**src/rtl/main_host_sequencer_pkg.sv**
```systemverilog
// Shared definitions for the main_host_sequencer slice: FSM states, default
// widths and the 64-bit byte-reversal helper used on both data paths.
package main_host_sequencer_pkg;

    localparam int MAIN_CMD_SIZE = 8;
    localparam int DEFAULT_LEN_W = 16;

    typedef enum logic [1:0] {
        ST_IDLE = 2'd0,
        ST_CMD  = 2'd1,
        ST_RUN  = 2'd2
    } seq_state_t;

    function automatic logic [63:0] swap_bytes64(input logic [63:0] data);
        logic [63:0] result;
        for (int i = 0; i < 8; i++) begin
            result[i*8 +: 8] = data[(7-i)*8 +: 8];
        end
        return result;
    endfunction

endpackage

```
**src/rtl/main_host_sequencer_skid.sv**
```systemverilog
// Two-entry 64-bit skid buffer; accepts a push and a pop in the same cycle so a
// stream passing through it keeps one word per cycle.
module stream_skid64 (
    input  logic        clk,
    input  logic        rst,
    input  logic [63:0] in_data,
    input  logic        in_isReady,
    output logic        in_canReceive,
    output logic [63:0] out_data,
    output logic        out_isReady,
    input  logic        out_canReceive
);

    logic [63:0] mem [2];
    logic        wr_ptr;
    logic        rd_ptr;
    logic [1:0]  count;
    logic        push;
    logic        pop;

    assign in_canReceive = (count != 2'd2);
    assign out_isReady   = (count != 2'd0);
    assign out_data      = out_isReady ? mem[rd_ptr] : 64'd0;
    assign push          = in_isReady & in_canReceive;
    assign pop           = out_isReady & out_canReceive;

    always_ff @(posedge clk or negedge rst) begin
        if (!rst) begin
            mem[0] <= 64'd0;
            mem[1] <= 64'd0;
            wr_ptr <= 1'b0;
            rd_ptr <= 1'b0;
            count  <= 2'd0;
        end else begin
            if (push) begin
                mem[wr_ptr] <= in_data;
                wr_ptr      <= ~wr_ptr;
            end
            if (pop) begin
                rd_ptr <= ~rd_ptr;
            end
            case ({push, pop})
                2'b10:   count <= count + 2'd1;
                2'b01:   count <= count - 2'd1;
                default: count <= count;
            endcase
        end
    end

endmodule

```
**src/rtl/main_host_sequencer.sv**
```systemverilog
// Host-side master for the main core: issues one command, then streams input
// words into main and main's output words to the host sink, concurrently.
module main_host_sequencer
    import main_host_sequencer_pkg::*;
#(
    parameter int CMD_W = MAIN_CMD_SIZE,
    parameter int LEN_W = DEFAULT_LEN_W
) (
    input  logic             clk,
    input  logic             rst,
    input  logic [CMD_W-1:0] job_cmd,
    input  logic [LEN_W-1:0] job_inWords,
    input  logic [LEN_W-1:0] job_outWords,
    input  logic             job_swap,
    input  logic             job_isReady,
    output logic             job_canReceive,
    input  logic [63:0]      src,
    input  logic             src_isReady,
    output logic             src_canReceive,
    output logic [63:0]      dst,
    output logic             dst_isReady,
    input  logic             dst_canReceive,
    output logic [CMD_W-1:0] m_cmd,
    output logic             m_cmd_isReady,
    input  logic             m_cmd_canReceive,
    output logic [63:0]      m_in,
    output logic             m_in_isReady,
    input  logic             m_in_canReceive,
    input  logic [63:0]      m_out,
    input  logic             m_out_isReady,
    output logic             m_out_canReceive,
    output logic             busy,
    output logic             done
);

    seq_state_t       state;
    seq_state_t       next_state;
    logic [CMD_W-1:0] cmd_q;
    logic [LEN_W-1:0] in_cnt;
    logic [LEN_W-1:0] out_cnt;
    logic             swap_q;
    logic             in_skid_can;
    logic             out_skid_can;
    logic             job_fire;
    logic             src_fire;
    logic             m_out_fire;
    logic             run_done;

    assign job_fire   = job_isReady & job_canReceive;
    assign src_fire   = src_isReady & src_canReceive;
    assign m_out_fire = m_out_isReady & m_out_canReceive;
    assign run_done   = (in_cnt == '0) && (out_cnt == '0) && !m_in_isReady && !dst_isReady;

    always_ff @(posedge clk or negedge rst) begin
        if (!rst) begin
            state <= ST_IDLE;
        end else begin
            state <= next_state;
        end
    end

    always_comb begin
        next_state = state;
        case (state)
            ST_IDLE: if (job_fire)         next_state = ST_CMD;
            ST_CMD:  if (m_cmd_canReceive) next_state = ST_RUN;
            ST_RUN:  if (run_done)         next_state = ST_IDLE;
            default:                       next_state = ST_IDLE;
        endcase
    end

    // Stream ready signals depend only on state, counters and buffer fill,
    // never combinationally on the far side's canReceive.
    always_comb begin
        job_canReceive   = 1'b0;
        m_cmd            = '0;
        m_cmd_isReady    = 1'b0;
        src_canReceive   = 1'b0;
        m_out_canReceive = 1'b0;
        busy             = 1'b0;
        done             = 1'b0;
        case (state)
            ST_IDLE: job_canReceive = rst;
            ST_CMD: begin
                m_cmd         = cmd_q;
                m_cmd_isReady = 1'b1;
                busy          = 1'b1;
            end
            ST_RUN: begin
                busy             = 1'b1;
                src_canReceive   = (in_cnt != '0) & in_skid_can;
                m_out_canReceive = (out_cnt != '0) & out_skid_can;
                done             = run_done;
            end
            default: ;
        endcase
    end

    always_ff @(posedge clk or negedge rst) begin
        if (!rst) begin
            cmd_q   <= '0;
            in_cnt  <= '0;
            out_cnt <= '0;
            swap_q  <= 1'b0;
        end else if (job_fire) begin
            cmd_q   <= job_cmd;
            in_cnt  <= job_inWords;
            out_cnt <= job_outWords;
            swap_q  <= job_swap;
        end else begin
            if (src_fire) begin
                in_cnt <= in_cnt - LEN_W'(1);
            end
            if (m_out_fire) begin
                out_cnt <= out_cnt - LEN_W'(1);
            end
        end
    end

    stream_skid64 u_in_skid (
        .clk            (clk),
        .rst            (rst),
        .in_data        (swap_q ? swap_bytes64(src) : src),
        .in_isReady     (src_fire),
        .in_canReceive  (in_skid_can),
        .out_data       (m_in),
        .out_isReady    (m_in_isReady),
        .out_canReceive (m_in_canReceive)
    );

    stream_skid64 u_out_skid (
        .clk            (clk),
        .rst            (rst),
        .in_data        (swap_q ? swap_bytes64(m_out) : m_out),
        .in_isReady     (m_out_fire),
        .in_canReceive  (out_skid_can),
        .out_data       (dst),
        .out_isReady    (dst_isReady),
        .out_canReceive (dst_canReceive)
    );

endmodule

```
**config.mk**
```make
export PLATFORM = asap7
export DESIGN_NAME = main_host_sequencer
export DESIGN_NICKNAME = d
export VERILOG_FILES = /design/src/rtl/main_host_sequencer_pkg.sv /design/src/rtl/main_host_sequencer_skid.sv /design/src/rtl/main_host_sequencer.sv
export SDC_FILE = /design/constraint.sdc
export NUM_CORES = 1
export LEC_CHECK = 0
export BUFFER_PORTS_ARGS = -buffer_cell BUFx2_ASAP7_75t_R
export CAP_MARGIN = 40
export CORE_UTILIZATION = 55
export CORNER = WC
export DETAILED_ROUTE_END_ITERATION = 6
export PLACE_DENSITY_LB_ADDON = 0.08
export SYNTH_ARGS = -nofsm -noshare
export SYNTH_HDL_FRONTEND = slang
export SYNTH_SLANG_ARGS = --single-unit
```
**constraint.sdc**
```tcl
# times in ps, capacitances in fF
create_clock -name clk -period 655 [get_ports clk]
set_input_delay 65.5 -clock clk [delete_from_list [all_inputs] [get_ports clk]]
set_output_delay 65.5 -clock clk [all_outputs]
set_load 1 [all_outputs]
```
==> results.cfg, run 1 <==
[global_routing]
grt_pass1_wl_um = 9601
grtUsageTotal = 0.1243
grt_pass1_vias = 18310
top_usage_layer = M2
grt_max_degree = 85
gr-usage-m3 = 0.2497
use_m4 = 0.02984
grt.overflow.total = 0
m2_usage = 0.3093

[synth]
async_flop_share = 1.000
synthFlopType = DFFASRHQNx1
synthTopCellsByArea = DFFASRHQNx1 43%, NAND2x1 11%, OA21x2 9.7%
netlist_instances = 2044
syn_avg_cell_area_sq_um = 0.1333
synth_top_area_cell = DFFASRHQNx1
ys_seq_area_frac = 0.4272
synth_cell_types = 33
ys_seq_elements = 307
yosys_warnings = 1
synth_top_area_frac = 0.4272
synth_area_sq_um = 272.4

[critical_path]
r2r-end = u_out_skid.mem[38]$_DFFE_PN0P_
r2r-start = state[0]$_DFFE_PN0P_
cp-end-kind = output port
endpoint = done
worst_ep_required_time_ps = 590
r2r_slack_ps = 92
crit_type = register to output port
r2r_cells = 5
cp_max_fo = 16
worstSetupStartpoint = out_cnt[8]$_DFFE_PN0P_
critPathLaunchType = register
arrival_ps = 569

[drt]
drt-total-wl_um = 6214
wl_m4_um = 693
drtAntennaViolNets = 0
m2Wirelength_um = 2327
wl_per_cell_um = 2.231
num_vias = 20300
viasPerCell = 7.289
drcViolationCount = 0
drt_iter0_markers = 509
wl_m3_um = 3005
firstDrtPassIters = 4

[place]
dpl-instance-area_sq_um = 297.2
dpl.hpwl_um = 4208
preCtsSetupSlack_ps = 107.4
gp_congestion = 0.6022
port_buffers = 320

[timing]
fin_ws_ps = 20.09
rsz0062_at_grt = no
slew_viol_final = 0
fin_setup_tns_ps = 0
period_minus_slack_ps = 634.9
setup-violations-final = 0
maxSlewHeadroom = 0.1862
worstMarginPinSlew_ps = 260.4
fin_crit_sh = 0.9693
finClkSkew_ps = 12.06
final_hold_viol_count = 0
fmax_mhz = 1575

[die]
io_pins = 321
dieArea_sq_um = 588.3
start_util = 0.5544
die_w_um = 24.26
die_h_um = 24.26
num_rows = 82
core-area_sq_um = 491.4

[clocking]
cts-htree-levels = 1
cts.path.max_buffers = 3
clock_sinks = 307
clk_latency_ps = 125
cts.clk_slew.worst_paths_ps = 24
cts_tree = done
cts_made_buffers = 19
clock-root-buffer = BUFx8

[cells_and_area]
area_delta_synth_final_pct = 16.28
multi_input_area_sq_um = 125.7
fillers = 2669
final_cell_mix = 493 x BUFx2, 341 x NAND2x1, 307 x DFFASRHQNx1, 307 x TIEHIx1, 258 x OA21x2
final_nets = 2788
antenna_cells = 0
drive_above_1_share = 0.4086
final_area_sq_um = 316.8
seq_area_sq_um = 116.4
final_common_cell = BUFx2

[power_and_ir_drop]
ir_drop_mv = 3.306
power_leakage_nw = 2981
powerDensity_mw_per_mm2 = 8494

[job]
maxCapViolCount = 0

[run_status]
status = finished clean

[min_path]
hp-class = input pin to asynchronous set/reset pin
==> flip-flops by register name, indices dropped and copies added (netlist names) <==
name / cells
state: 2
u_in_skid.rd_ptr: 1
out_cnt: 16
cmd_q: 8
u_out_skid.rd_ptr: 1
u_out_skid.mem: 128
swap_q: 1
u_in_skid.count: 2
u_out_skid.count: 2
in_cnt: 16
u_in_skid.mem: 128
u_out_skid.wr_ptr: 1
u_in_skid.wr_ptr: 1
==> final cells by class <==
class / instances / area share
inverters: 195 / 0.02707
repair buffers: 533 / 0.1275
tie cells: 307 / 0.04239
clock inverters: 7 / 0.003084
flip-flops and latches: 307 / 0.3674
clock buffers: 24 / 0.02071
well taps: 164 / 0.01510
multi-input cells: 1248 / 0.3968
==> cells in the mapped netlist (9+ instances only) <==
library cell  instances
OA211x2             140
OR4x1                14
XNOR2x2              16
DFFASRHQNx1         307
BUFx3                12
AOI21x1             132
INVx1               195
AND2x2               72
BUFx2               275
NOR2x1               23
OR3x1                10
AO21x1               94
AND4x1                9
NAND2x1             341
AND3x1               92
OA21x2              258
==> stage by stage <==
stage | total power, mW | hold slack (ps) | util | instances
2_1_floorplan | 2.159 | 37.25 | - | 2350
3_3_place_gp | 2.306 | 84.25 | 0.6048 | 2594
3_5_place_dp | 2.324 | 85.56 | 0.6048 | 2594
4_1_cts | 2.685 | 0.1426 | 0.6421 | 2771
5_1_grt | 2.793 | 0.03063 | 0.6446 | 2785
6_report | 2.690 | 5.236 | 0.6446 | 2785
==> critical path, stage by stage, from the launching register on <==
cell and delay [ps]:
DFFASRHQNx1 105, AND5x1 75, AND4x2 65, BUFx4f 46, INVx1 19, OR4x1 65, NOR3x1 27, BUFx2 37
==> metal layers <==
| metal | up-vias | share of wire |
|---|---|---|
| M6 | 0 | 0 |
| M1 | 7473 | - |
| M2 | 11320 | 0.37 |
| M5 | 0 | 0.030 |
| M4 | 201 | 0.11 |
| M3 | 1311 | 0.48 |
| M7 | - | 0 |
==> report_power, final <==
part / switching [mW] / internal [mW]
Clock: 0.160 / 0.170
Sequential: 0.175 / 0.773
Combinational: 0.676 / 0.733
Total: 1.01 / 1.68
==> timing repair <==
action                                  4_1_cts  5_1_grt
hold endpoints to repair                    147        5
endpoints found under the setup margin        1        1
setup buffers                                 5        9
hold buffers                                141        5
==> kinds of logic (layout without fill, tap and decap cells) <==
logic type | after synthesis | after routing | share of synthesized area
flops | 307 | 307 | 0.4272
simple gates | 582 | 582 | 0.1916
xor+xnor | 21 | 21 | 0.01236
other cells | 1 | 307 | 0.0001606
compound gates | 645 | 645 | 0.2567
buf+inv | 488 | 759 | 0.1120
==> how the worst min path moves through the flow <==
stage                                   start                              to  slack [ps]  cells past startpoint
6_report                                  rst   u_out_skid.mem[0]$_DFFE_PN0P_           5                      3
5_1_grt                               src[21]   u_in_skid.mem[21]$_DFFE_PN0P_        0.03                      4
4_1_cts                               src[42]   u_in_skid.mem[18]$_DFFE_PN0P_         0.1                      4
3_5_place_dp   u_in_skid.mem[101]$_DFFE_PN0P_  u_in_skid.mem[101]$_DFFE_PN0P_          86                      1
3_3_place_gp    u_in_skid.mem[89]$_DFFE_PN0P_   u_in_skid.mem[89]$_DFFE_PN0P_          84                      1
2_1_floorplan                             rst            cmd_q[0]$_DFFE_PN0P_          37                      0
Note: power is estimated with default switching activity, not from simulation.
==> inputs of run 2 (changes only) <==
Settings changed: RECOVER_POWER set to 25.
==> results.cfg, run 2 (synthesized netlist as in run 1, its figures left out) <==
[critical_path]
crit_cells = 7
arrival_ps = 570
crit_type = register to output port
cpPeakStageDelay_ps = 105
endpoint = done
cp_max_fo = 16
worstSetupStartpoint = out_cnt[8]$_DFFE_PN0P_
crit_slowest_cell = DFFASRHQNx1
r2r-end = u_out_skid.mem[34]$_DFFE_PN0P_
critPathLaunchType = register
crit_buf_inv = 3
path_delay_family = simple AND/OR/NAND/NOR gates
path_cells = AND5x1, AND4x2, BUFx4f, INVx1, OR4x1, NOR3x1, BUFx2
worst_ep_required_time_ps = 590
r2r-start = state[0]$_DFFE_PN0P_
r2r_slack_ps = 91
r2r_cells = 5
cp-end-kind = output port

[place]
dpl.hpwl_um = 4208
port_buffers = 320
dpl-instance-area_sq_um = 297.2
gp_congestion = 0.6022

[run_status]
failed_checks = max-slew violations
status = complete, but fails checks

[cells_and_area]
final_cell_mix = 498 x BUFx2, 341 x NAND2x1, 307 x DFFASRHQNx1, 307 x TIEHIx1, 258 x OA21x2
final_common_cell = BUFx2
final_area_sq_um = 316.4
area_delta_synth_final_pct = 16.16
top_regs = u_in_skid.mem: 128 flops, u_out_skid.mem: 128 flops
antenna_cells = 0
drive_above_1_share = 0.4086
final_nets = 2788

[drt]
num_vias = 20280
drtAntennaViolNets = 0
wl_m4_um = 696
drt_iter0_markers = 561
drt-total-wl_um = 6206
drcViolationCount = 0
viasPerCell = 7.282
m2Wirelength_um = 2314
firstDrtPassIters = 4
wl_per_cell_um = 2.228
wl_m3_um = 3006

[die]
dieArea_sq_um = 588.3
io_pins = 321
die_h_um = 24.26
num_rows = 82
start_util = 0.5544
core-area_sq_um = 491.4
die_w_um = 24.26

[timing]
fmax_mhz = 1574
fin_setup_tns_ps = 0
rsz0062_at_grt = no
worstMarginPinSlew_ps = 583.6
slew_viol_final = 180
finClkSkew_ps = 12.71
setup-violations-final = 0
maxSlewHeadroom = -0.8238
final_hold_viol_count = 0
hold_ws_ps = 5.236
period_minus_slack_ps = 635.1
fin_crit_sh = 0.9697

[clocking]
clock-root-buffer = BUFx8
cts-htree-levels = 1
cts.path.max_buffers = 3
cts.clk_slew.worst_paths_ps = 24
cts_tree = done
clk_latency_ps = 127
cts_made_buffers = 19
clock_sinks = 307

[job]
maxCapViolCount = 0

[global_routing]
grt_pass1_wl_um = 9601
grt_pass1_vias = 18310
grt.overflow.total = 0
grtUsageTotal = 0.1243
grt_max_degree = 85

[power_and_ir_drop]
ir_drop_mv = 3.292
power_leakage_nw = 2974
powerDensity_mw_per_mm2 = 8504

[min_path]
hp-start = src[17]
hp-class = input pin to register
-- run 2: cell count changes in the layout (fill, tap and decap cells not counted) --
cell,change
BUFx3,-2
BUFx8,-2
BUFx2,+5
BUFx6f,-1
-- run 2: worst register-to-register path, stage by stage, from the launching register on --
cell	delay (ps)
DFFASRHQNx1	106
INVx1	51
AO211x2	90
OR4x1	129
BUFx5	102
OA21x2	49
-- run 2: repair_timing --
action,4_1_cts,5_1_grt
gates cloned,0,0
hold endpoints to repair,147,5
setup buffers,5,9
hold buffers,141,5
endpoints found under the setup margin,1,1
-- run 2: report_power, final --
part           leakage (nW)  total, mW  internal (mW)  switching, mW
combinational          2010       1.41          0.732          0.676
sequential              805      0.950          0.774          0.175
clock                   155      0.330          0.170          0.160
total                  2970       2.69           1.68           1.01
-- run 2: final cells by class --
type | instances | area (sq um)
timing repair buffer | 533 | 40.07
clock inverter | 7 | 0.9769
inverter | 195 | 8.573
sequential | 307 | 116.4
multi-input combinational | 1248 | 125.7
fill | 2677 | 174.9
tie | 307 | 13.43
clock buffer | 24 | 6.561
tap | 164 | 4.782
-- run 2: metal layers --
| layer | track usage | vias up | share of wire |
|---|---|---|---|
| M1 | - | 7473 | - |
| M2 | 0.3093 | 11290 | 0.37 |
| M3 | 0.2497 | 1318 | 0.48 |
| M4 | 0.02984 | 200 | 0.11 |
| M5 | 0.02144 | 0 | 0.030 |
| M6 | 0 | 0 | 0 |
| M7 | 0 | - | 0 |
-- run 2: through the flow --
| step | worst slack (ps) | instances | util | total power, mW |
|---|---|---|---|---|
| CTS | 2.701 | 2771 | 0.6421 | 2.685 |
| global placement | 110.6 | 2594 | 0.6048 | 2.306 |
| floorplan | 120.6 | 2350 | - | 2.159 |
| global route | 1.898 | 2785 | 0.6440 | 2.793 |
| detailed placement | 107.4 | 2594 | 0.6048 | 2.324 |
| finish | 19.87 | 2785 | 0.6440 | 2.691 |
-- run 2: worst min-delay path by stage --
stage                                     endpoint  depth (start not counted)
floorplan                     cmd_q[0]$_DFFE_PN0P_                          0
global placement     u_in_skid.mem[89]$_DFFE_PN0P_                          1
detailed placement  u_in_skid.mem[101]$_DFFE_PN0P_                          1
CTS                  u_in_skid.mem[18]$_DFFE_PN0P_                          4
global route         u_in_skid.mem[21]$_DFFE_PN0P_                          4
finish               u_in_skid.mem[41]$_DFFE_PN0P_                          4
